<file path="config.mk">
export PLATFORM = asap7
export DESIGN_NAME = iiitb_usr_param_flat
export DESIGN_NICKNAME = d
export VERILOG_FILES = /design/src/rtl/iiitb_usr_param_if.sv /design/src/rtl/iiitb_usr_param.sv /design/src/flat_wrapper.sv
export SDC_FILE = /design/constraint.sdc
export NUM_CORES = 1
export LEC_CHECK = 0
export ABC_AREA = 1
export BUFFER_PORTS_ARGS = -buffer_cell BUFx2_ASAP7_75t_R
export CORE_MARGIN = 1.2
export CORE_UTILIZATION = 60
export CORNER = WC
export CTS_BUF_LIST = BUFx8_ASAP7_75t_R BUFx16f_ASAP7_75t_R
export DETAILED_ROUTE_END_ITERATION = 10
export PLACE_DENSITY_LB_ADDON = 0.1
export SLEW_MARGIN = 20
export SYNTH_ARGS = -nofsm -noshare
export SYNTH_HDL_FRONTEND = slang
export SYNTH_SLANG_ARGS = --single-unit
</file>
<file path="constraint.sdc">
# times in ps, capacitances in fF
create_clock -name clk -period 960 [get_ports clk]
set_clock_uncertainty 10 [all_clocks]
set_input_delay 0 -clock clk [delete_from_list [all_inputs] [get_ports clk]]
set_output_delay 0 -clock clk [all_outputs]
set_load 1 [all_outputs]
</file>
<file path="src/rtl/iiitb_usr_param_if.sv">
// Bus bundle for the parametrised universal shift register: op controls, burst request,
// serial taps and the busy/done handshake.
interface iiitb_usr_param_if #(
   parameter int WIDTH = 8,
   parameter int AW    = 4
) ();
   logic             en;
   logic [2:0]       ctrl;
   logic [WIDTH-1:0] d;
   logic             sin_r;
   logic             sin_l;
   logic             start;
   logic [AW-1:0]    amt;
   logic [WIDTH-1:0] q;
   logic             sout_r;
   logic             sout_l;
   logic             busy;
   logic             done;

   modport master (
      output en, ctrl, d, sin_r, sin_l, start, amt,
      input  q, sout_r, sout_l, busy, done
   );

   modport slave (
      input  en, ctrl, d, sin_r, sin_l, start, amt,
      output q, sout_r, sout_l, busy, done
   );
endinterface

</file>
<file path="src/rtl/iiitb_usr_param.sv">
// Parametrised universal shift/rotate register with single-step ops and a
// multi-cycle burst shift reported through busy/done.
module iiitb_usr_param #(
   parameter int WIDTH = 8,
   parameter int AW    = 4
) (
   input logic              clk,
   input logic              reset,
   iiitb_usr_param_if.slave bus
);

   typedef enum logic [1:0] {S_IDLE, S_RUN, S_FIN} state_t;

   state_t           r_state, w_state_nxt;
   logic [WIDTH-1:0] r_q, w_q_nxt;
   logic [2:0]       r_op, w_op_nxt;
   logic [AW-1:0]    r_cnt, w_cnt_nxt;
   logic             r_busy, r_done;

   function automatic logic [WIDTH-1:0] f_step(
      input logic [2:0]       op,
      input logic [WIDTH-1:0] v,
      input logic             sr,
      input logic             sl,
      input logic [WIDTH-1:0] ld
   );
      case (op)
         3'b001:  return {sr, v[WIDTH-1:1]};
         3'b010:  return {v[WIDTH-2:0], sl};
         3'b011:  return ld;
         3'b100:  return {v[0], v[WIDTH-1:1]};
         3'b101:  return {v[WIDTH-2:0], v[WIDTH-1]};
         3'b110:  return {v[WIDTH-1], v[WIDTH-1:1]};
         3'b111:  return '0;
         default: return v;
      endcase
   endfunction

   // Only ops that move bits can be repeated as a burst; others fall back to one step.
   function automatic logic f_is_shift(input logic [2:0] op);
      return (op == 3'b001) || (op == 3'b010) || (op == 3'b100) ||
             (op == 3'b101) || (op == 3'b110);
   endfunction

   always_comb begin
      w_state_nxt = r_state;
      w_q_nxt     = r_q;
      w_op_nxt    = r_op;
      w_cnt_nxt   = r_cnt;
      case (r_state)
         S_RUN: begin
            w_q_nxt   = f_step(r_op, r_q, bus.sin_r, bus.sin_l, bus.d);
            w_cnt_nxt = r_cnt - {{(AW-1){1'b0}}, 1'b1};
            if (r_cnt == {{(AW-1){1'b0}}, 1'b1}) w_state_nxt = S_FIN;
         end
         default: begin
            // FIN accepts inputs exactly like IDLE so a start in the done cycle is taken.
            w_state_nxt = S_IDLE;
            if (bus.en) begin
               if (bus.start && f_is_shift(bus.ctrl)) begin
                  w_op_nxt    = bus.ctrl;
                  w_cnt_nxt   = bus.amt;
                  w_state_nxt = (bus.amt != '0) ? S_RUN : S_FIN;
               end else begin
                  w_q_nxt = f_step(bus.ctrl, r_q, bus.sin_r, bus.sin_l, bus.d);
               end
            end
         end
      endcase
   end

   always_ff @(posedge clk or negedge reset) begin
      if (!reset) begin
         r_state <= S_IDLE;
         r_q     <= '0;
         r_op    <= '0;
         r_cnt   <= '0;
         r_busy  <= 1'b0;
         r_done  <= 1'b0;
      end else begin
         r_state <= w_state_nxt;
         r_q     <= w_q_nxt;
         r_op    <= w_op_nxt;
         r_cnt   <= w_cnt_nxt;
         r_busy  <= (w_state_nxt == S_RUN);
         r_done  <= (w_state_nxt == S_FIN);
      end
   end

   assign bus.q      = r_q;
   assign bus.busy   = r_busy;
   assign bus.done   = r_done;
   assign bus.sout_r = r_q[0];
   assign bus.sout_l = r_q[WIDTH-1];

endmodule

</file>
<file path="src/flat_wrapper.sv">
// flat-port wrapper written by rule: the top's interface ports become plain ports
module iiitb_usr_param_flat 
#(
   parameter int WIDTH = 8,
   parameter int AW    = 4
)
  (clk, reset, bus_en, bus_ctrl, bus_d, bus_sin_r, bus_sin_l, bus_start, bus_amt, bus_q, bus_sout_r, bus_sout_l, bus_busy, bus_done);
  iiitb_usr_param_if #(.WIDTH(WIDTH), .AW(AW)) bus_i ();
  input logic clk;
  input logic reset;
  input wire logic [$bits(bus_i.en)-1:0] bus_en;
  input wire logic [$bits(bus_i.ctrl)-1:0] bus_ctrl;
  input wire logic [$bits(bus_i.d)-1:0] bus_d;
  input wire logic [$bits(bus_i.sin_r)-1:0] bus_sin_r;
  input wire logic [$bits(bus_i.sin_l)-1:0] bus_sin_l;
  input wire logic [$bits(bus_i.start)-1:0] bus_start;
  input wire logic [$bits(bus_i.amt)-1:0] bus_amt;
  output wire logic [$bits(bus_i.q)-1:0] bus_q;
  output wire logic [$bits(bus_i.sout_r)-1:0] bus_sout_r;
  output wire logic [$bits(bus_i.sout_l)-1:0] bus_sout_l;
  output wire logic [$bits(bus_i.busy)-1:0] bus_busy;
  output wire logic [$bits(bus_i.done)-1:0] bus_done;
  assign bus_i.en = bus_en;
  assign bus_i.ctrl = bus_ctrl;
  assign bus_i.d = bus_d;
  assign bus_i.sin_r = bus_sin_r;
  assign bus_i.sin_l = bus_sin_l;
  assign bus_i.start = bus_start;
  assign bus_i.amt = bus_amt;
  assign bus_q = bus_i.q;
  assign bus_sout_r = bus_i.sout_r;
  assign bus_sout_l = bus_i.sout_l;
  assign bus_busy = bus_i.busy;
  assign bus_done = bus_i.done;
  iiitb_usr_param #(.WIDTH(WIDTH), .AW(AW)) u_core (.clk(clk), .reset(reset), .bus(bus_i));
endmodule
</file>
==> summary.md, run 1 <==
| Metric | Value |
|---|---|
| Placed Cells | `299` |
| Starting density of the core | `63.7%` |
| Max-slew violation count | `0` |
| Count of cell types in the netlist | `29` |
| DRC viols | `0` |
| Max_cap viols | `0` |
| Placed cell area | `28.8 um^2` |
| RSZ-0062 raised after global routing | `false` |
| Status | `completed` |
| Mapped cell area | `25.6 um^2` |
| R2R cell count | `6` |
| Flop2flop setup slack | `407 ps` |
| Largest net degree at the start of global routing | `20` |
| Final worst-path cycle share | `57.6%` |
| Hold Crit Start | `bus_ctrl[2]` |
| Slew @ Worst Pin | `208 ps` |
| FF-to-FF Start | `u_core.r_state[0]$_DFF_PN0_` |
| Cell area after layout | `30.9 um^2` |
| Cell row count | `23` |
| Critical path required time | `985 ps` |
| Filler cell count | `223` |
| Worst hold path stage count | `3` |
| Mapped Cells | `218` |
| Tot Pwr | `0.159 mW` |
| Buffers on Ports | `32` |
| Tot GR Track Use | `8.86%` |
| Global-route wire length before repair | `902 um` |
| GP Congestion | `0.527` |
| DRT antenna net count | `0` |
| Adder-cell area share of the yosys netlist | `0%` |
| Headroom to the max-slew limit | `35.1%` |
| Worst hold path class | `in -> reg` |
| Via-to-Cell Ratio | `6.38` |
| Peak supply drop | `2.22 mV` |
| Worst-Skew Late Latency | `63 ps` |
| Pwr/cell area | `5130 nW/um^2` |
| Post-synthesis compound-gate area fraction | `32.0%` |
| Critical path endpoint category | `register` |
| Fraction of layout cells with a size suffix above 1 | `29.5%` |
| Max FO, Critical Path | `19` |
| IO Pins | `33` |
| DRT iter0 DRCs | `21` |
| TritonCTS clock tree | `done` |
| Via count | `2,066` |
| Crit path cell chain | `NOR2x2, INVx2, AND2x2, AOI21x1, AOI21x1, AOI21x1` |
| Die height | `8.94 um` |
| CTS resizes | `0` |
| First-pass iteration count of the detailed router | `4` |
| Gr ovfl total | `0` |
| CP arrival | `578 ps` |
| Fmax | `1810 MHz` |
| Leakage power | `287 nW` |
| Hold endpoint | `u_core.r_op[2]$_DFFE_PN0P_` |
| Cell taking the most area after synthesis | `DFFASRHQNx1` |
| R2R Path End | `u_core.bus.q[2]$_DFFE_PN0P_` |
| Multi-input gate area | `16.6 um^2` |
| Simple-Gate Fraction of Synth Area | `32.1%` |
| Core footprint | `40.2 um^2` |
| Top cell type's share of synthesized area | `25.1%` |
| Reg area | `6.44 um^2` |
| Synth area leaders | `DFFASRHQNx1, AOI21x1, OAI21x1` |
| Antenna Cells | `0` |
| CP most frequent cell | `AOI21x1` |
| Vias in the first global route | `2,006` |
| Setup_tns | `0 ps` |
| Clock sinks | `17` |
| Final Hold Viols | `0` |
| Pre-CTS setup slack | `409 ps` |
| Setup crit start kind | `register` |
| Die width | `8.94 um` |
| H-tree depth | `1` |
| Final net count | `300` |
| Non-Filler Instances | `324` |
| Sequential share of the synthesized area | `25.1%` |
| Mean Syn Cell Area | `0.118 um^2` |
| Final worst-path setup slack | `407 ps` |
| Final min period | `553 ps` |
| #FFs+latches synth | `17` |
| CTS buffer count | `3` |
| WL final | `537 um` |
| CTS clk-pin slew, worst paths | `22 ps` |
| Synth warn | `1` |
| CP max stage delay | `107 ps` |
| Largest family of logic cells by synthesized area | `simple AND/OR/NAND/NOR gates` |
| Clock Tree Buf Depth | `2` |
| Hpwl dp | `389 um` |
| Root buffer cell | `BUFx8` |
| Final setup vio count | `0` |
| Drt wl/cell | `1.66 um` |
| Critical path class | `reg -> reg` |
| XOR/XNOR share of the synthesized area | `0.625%` |
| Critical-path top delay cell | `DFFASRHQNx1` |
| Die Area | `79.9 um^2` |
| Area Overhead vs Synth | `20.6%` |
==> how the worst max path moves through the flow <==
stage	from	end	slack, ps	cells past startpoint
after floorplan	u_core.r_op[0]$_DFFE_PN0P_	u_core.bus.q[2]$_DFFE_PN0P_	590	7
after global placement	u_core.r_state[0]$_DFF_PN0_	u_core.bus.q[1]$_DFFE_PN0P_	418	6
after detailed placement	u_core.r_state[0]$_DFF_PN0_	u_core.bus.q[2]$_DFFE_PN0P_	409	6
after CTS	u_core.r_state[0]$_DFF_PN0_	u_core.bus.q[2]$_DFFE_PN0P_	410	6
after global routing	u_core.r_state[0]$_DFF_PN0_	u_core.bus.q[2]$_DFFE_PN0P_	382	6
final	u_core.r_state[0]$_DFF_PN0_	u_core.bus.q[2]$_DFFE_PN0P_	407	6
==> worst max-delay path: cells and delay by family (launching register included) <==
kind,cells,cell delay (ps)
buffers and inverters,1,86
DFF,1,107
AOI/OAI and AO/OA,3,167
and+or+nand+nor,2,144
==> state kept, by name, indices dropped and copies added (netlist names) <==
signal and cells:
u_core.bus.q 8, u_core.r_cnt 4, u_core.r_op 3, u_core.bus.done 1
u_core.r_state 1
==> power breakdown <==
group / total [mW] / internal (mW) / switching, mW
combinational: 0.102 / 0.0431 / 0.0588
clock: 0.0144 / 0.00852 / 0.00584
sequential: 0.0424 / 0.0290 / 0.0133
==> per-layer routing <==
layer  up-vias  global-route usage, %  wire [um]
M1         821                      -          -
M4          18                   2.40         56
M6           0                      0          0
M3         124                   18.8        272
M5           0                   2.55         15
M2        1103                   19.1        192
M7           -                      0          0
==> area by class of cell <==
| type | instances | area share [%] |
|---|---|---|
| multi-input cells | 158 | 53.6 |
| clock buffers | 3 | 1.70 |
| tie cells | 17 | 2.40 |
| repair buffers | 53 | 12.5 |
| well taps | 46 | 4.34 |
| clock inverters | 1 | 0.189 |
| flip-flops and latches | 17 | 20.8 |
| inverters | 29 | 4.43 |
==> what timing repair did <==
action	4_1_cts	5_1_grt
setup buffers	0	0
hold buffers	21	0
hold endpoints to repair	32	0
==> kinds of logic after synthesis <==
group | count (synthesis)
AND/OR/NAND/NOR | 87
buffers and inverters | 42
other | 1
flip-flops | 17
XOR/XNOR | 1
AO/OA/AOI/OAI | 70
==> synthesized netlist by cell type <==
cell type,n
DFFASRHQNx1,17
AO21x2,1
AOI211x1,1
OAI21x1,23
NOR2x2,3
AND4x1,9
XOR2x2,1
AND3x1,4
BUFx4f,2
BUFx2,8
BUFx6f,2
AO21x1,4
AND5x1,1
BUFx3,1
INVx3,2
OAI22x1,4
NAND3x1,2
NOR2x1,27
AND2x2,11
NAND2x1,24
INVx1,24
NAND2x2,2
AOI21x1,34
OR4x1,1
OA21x2,2
OR3x1,3
TIEHIx1,1
INVx2,3
AOI22x1,1
==> through the flow <==
| step | hold slack (ps) | util, % |
|---|---|---|
| floorplan | -38.2 | - |
| global placement | 15.5 | 71.6 |
| detailed placement | 14.8 | 71.6 |
| CTS | 8.48 | 76.9 |
| global route | 9.60 | 76.9 |
| finish | 9.50 | 76.9 |
==> layout by cell type (no fill, tap or decap), types with 3 or more instances in the layout <==
cell type and n:
AND2x2 11, OAI21x1 23, OR3x1 3, AND3x1 4, NOR2x2 3, INVx2 4, AO21x1 4, BUFx2 53
AOI21x1 34, NAND2x1 24, TIEHIx1 17, OAI22x1 4, INVx1 24, BUFx8 3, DFFASRHQNx1 17, NOR2x1 27
AND4x1 9
(Power assumes the default switching activity.)
==> run 2: changes to the inputs <==
--- a/config.mk
+++ b/config.mk
@@ -8,7 +8,7 @@
 export ABC_AREA = 1
 export BUFFER_PORTS_ARGS = -buffer_cell BUFx2_ASAP7_75t_R
 export CORE_MARGIN = 1.2
-export CORE_UTILIZATION = 60
+export CORE_UTILIZATION = 52
 export CORNER = WC
 export CTS_BUF_LIST = BUFx8_ASAP7_75t_R BUFx16f_ASAP7_75t_R
 export DETAILED_ROUTE_END_ITERATION = 10
==> constraint.sdc (replaced) <==
# times in ps, capacitances in fF
create_clock -name clk -period 470 [get_ports clk]
set_clock_uncertainty 10 [all_clocks]
set_input_delay 0 -clock clk [delete_from_list [all_inputs] [get_ports clk]]
set_output_delay 0 -clock clk [all_outputs]
set_load 1 [all_outputs]
==> run 2 against run 1 <==
Effect of this change:
- combinational power rose by 110%
- setup slack got worse by 370 ps
- cell count rose by 2.8%
- clock power rose by 100%
- register-to-register slack got worse by 370 ps
- sequential share of layout area fell by 0.33 points
- routed wire length rose by 6.3%
- final area rose by 1.6%
- maximum frequency rose by 28%
- global-route usage fell by 0.41 points
- first-iteration DRC count fell by 4.8%
- flip-flop and latch count did not move
==> summary.md, run 2 (synthesis gave the netlist of run 1 again) <==
| Metric | Value |
|---|---|
| CP max stage delay | `124 ps` |
| Critical path endpoint category | `register` |
| Tot Pwr | `0.330 mW` |
| GR Util M2 | `19.0%` |
| M3 wire length | `286 um` |
| Tot GR Track Use | `8.45%` |
| Clock sinks | `17` |
| Critical path class | `reg -> reg` |
| CP arrival | `458 ps` |
| DRC viols | `0` |
| M4 usage | `1.81%` |
| Via count | `2,142` |
| Via-to-Cell Ratio | `6.43` |
| Clock share of power | `8.9%` |
| Core footprint | `47.0 um^2` |
| H-tree depth | `1` |
| Max_cap viols | `0` |
| Non-Filler Instances | `333` |
| Most frequent cells in the layout | `BUFx2, AOI21x1, NOR2x1` |
| Seq pwr share | `25.7%` |
| Bufs and invs on worst path | `3` |
| TritonCTS clock tree | `done` |
| Placed Cells | `308` |
| Grt peak-use layer | `M2` |
| Setup_tns | `0 ps` |
| Area Overhead vs Synth | `22.6%` |
| Slew @ Worst Pin | `131 ps` |
| Comb pwr share | `65.4%` |
| DRT antenna net count | `0` |
| CTS clk-pin slew, worst paths | `22 ps` |
| Largest net degree at the start of global routing | `18` |
| Final min period | `433 ps` |
| IO Pins | `33` |
| Drt wl/cell | `1.71 um` |
| Worst-Skew Late Latency | `63 ps` |
| Buffers on Ports | `32` |
| Critical-path top delay cell | `DFFASRHQNx1` |
| CP most frequent cell | `BUFx2` |
| RSZ-0062 raised after global routing | `false` |
| Die Area | `88.8 um^2` |
| Hpwl dp | `435 um` |
| Worst hold path class | `in -> async` |
| Sw Ratio | `49.1%` |
| WL final | `571 um` |
| Leakage power | `292 nW` |
| Pwr/cell area | `10,500 nW/um^2` |
| Commonest non-fill, non-tap cell in the layout | `BUFx2` |
| Fraction of layout cells with a size suffix above 1 | `30.7%` |
| Starting density of the core | `54.5%` |
| Peak supply drop | `2.23 mV` |
| Flop2flop setup slack | `37 ps` |
| Switching power | `0.162 mW` |
| Setup crit start kind | `register` |
| Antenna Cells | `0` |
| Crit path max-delay family | `buffers and inverters` |
| Max-slew violation count | `0` |
| Die height | `9.42 um` |
| Filler cell count | `279` |
| Critical path required time | `495 ps` |
| Cell row count | `25` |
| Status | `completed` |
| Global-route wire length before repair | `950 um` |
| Gr ovfl total | `0` |
| Wire length on M4 | `46 um` |
| Max FO, Critical Path | `5` |
| Vias in the first global route | `2,038` |
| Die width | `9.42 um` |
| Final net count | `305` |
| Wl on M2 | `216 um` |
| GP Congestion | `0.526` |
| First-pass iteration count of the detailed router | `2` |
| P_int | `0.168 mW` |
| Clock Tree Buf Depth | `2` |
| Root buffer cell | `BUFx8` |
| Headroom to the max-slew limit | `59.1%` |
| Final Hold Viols | `0` |
| Final setup vio count | `0` |
| Fmax | `2310 MHz` |
| DRT iter0 DRCs | `20` |
| Max reg flops | `8` |
| Post-CTS setup buffers | `0` |
| Final worst-path cycle share | `92.1%` |
| CTS buffer count | `3` |
| M3 GRT Util | `17.4%` |
| Crit path cell chain | `BUFx2, NOR2x1, AND2x2, INVx1, OAI22x1, OAI21x1, BUFx2, AOI21x1` |
## run 2: tightest hold or removal path, cell delays in order
cell	delay, ps
BUFx2	19
BUFx2	22
BUFx2	23
BUFx2	64
## run 2: area by class of cell
class                   count  area (um^2)  area share (%)
clock buffers               3        0.525            1.67
clock inverters             1       0.0583           0.186
inverters                  29         1.37            4.36
multi-input cells         158         16.6            52.8
flip-flops and latches     17         6.44            20.5
well taps                  50         1.46            4.64
tie cells                  17        0.744            2.37
repair buffers             58         4.24            13.5
## run 2: power groups by stage
stage | logic, mW | registers [mW] | clock network (mW)
2_1_floorplan | 0.189 | 0.0785 | 0
3_3_place_gp | 0.211 | 0.0849 | 0
3_5_place_dp | 0.213 | 0.0854 | 0
4_1_cts | 0.217 | 0.0847 | 0.0295
5_1_grt | 0.230 | 0.0863 | 0.0308
6_report | 0.216 | 0.0847 | 0.0294
## run 2: metrics by stage
step	area, um^2	hold WS [ps]	utilization, %	setup slack, ps
2_1_floorplan	26.3	-38.2	-	100
5_1_grt	31.4	9.05	66.9	21.2
3_3_place_gp	29.3	14.9	62.4	58.2
4_1_cts	31.4	7.94	66.9	38.9
3_5_place_dp	29.3	15.2	62.4	55.0
6_report	31.4	8.23	66.9	37.3
## run 2: repair_timing
item,CTS,global route
hold endpoints to repair,32,0
hold buffers,21,0
resized for setup,0,0
## run 2: final timing paths
check                                             from                     endpoint  depth (start not counted)
max                         u_core.r_op[1]$_DFFE_PN0P_  u_core.bus.q[0]$_DFFE_PN0P_                          8
max in group asynchronous                        reset  u_core.bus.q[7]$_DFFE_PN0P_                          4
max reg2reg                 u_core.r_op[1]$_DFFE_PN0P_  u_core.bus.q[0]$_DFFE_PN0P_                          8
min                                              reset    u_core.bus.done$_DFF_PN0_                          4
min reg2reg                u_core.r_cnt[2]$_DFFE_PN0P_  u_core.r_cnt[2]$_DFFE_PN0P_                          2
min in group clk                           bus_ctrl[2]   u_core.r_op[2]$_DFFE_PN0P_                          3
## run 2: per-layer routing
| layer | share of wire (%) | up-vias |
|---|---|---|
| M1 | - | 831 |
| M2 | 38 | 1162 |
| M3 | 50 | 126 |
| M4 | 8.1 | 23 |
| M5 | 3.7 | 0 |
| M6 | 0 | 0 |
| M7 | 0 | - |
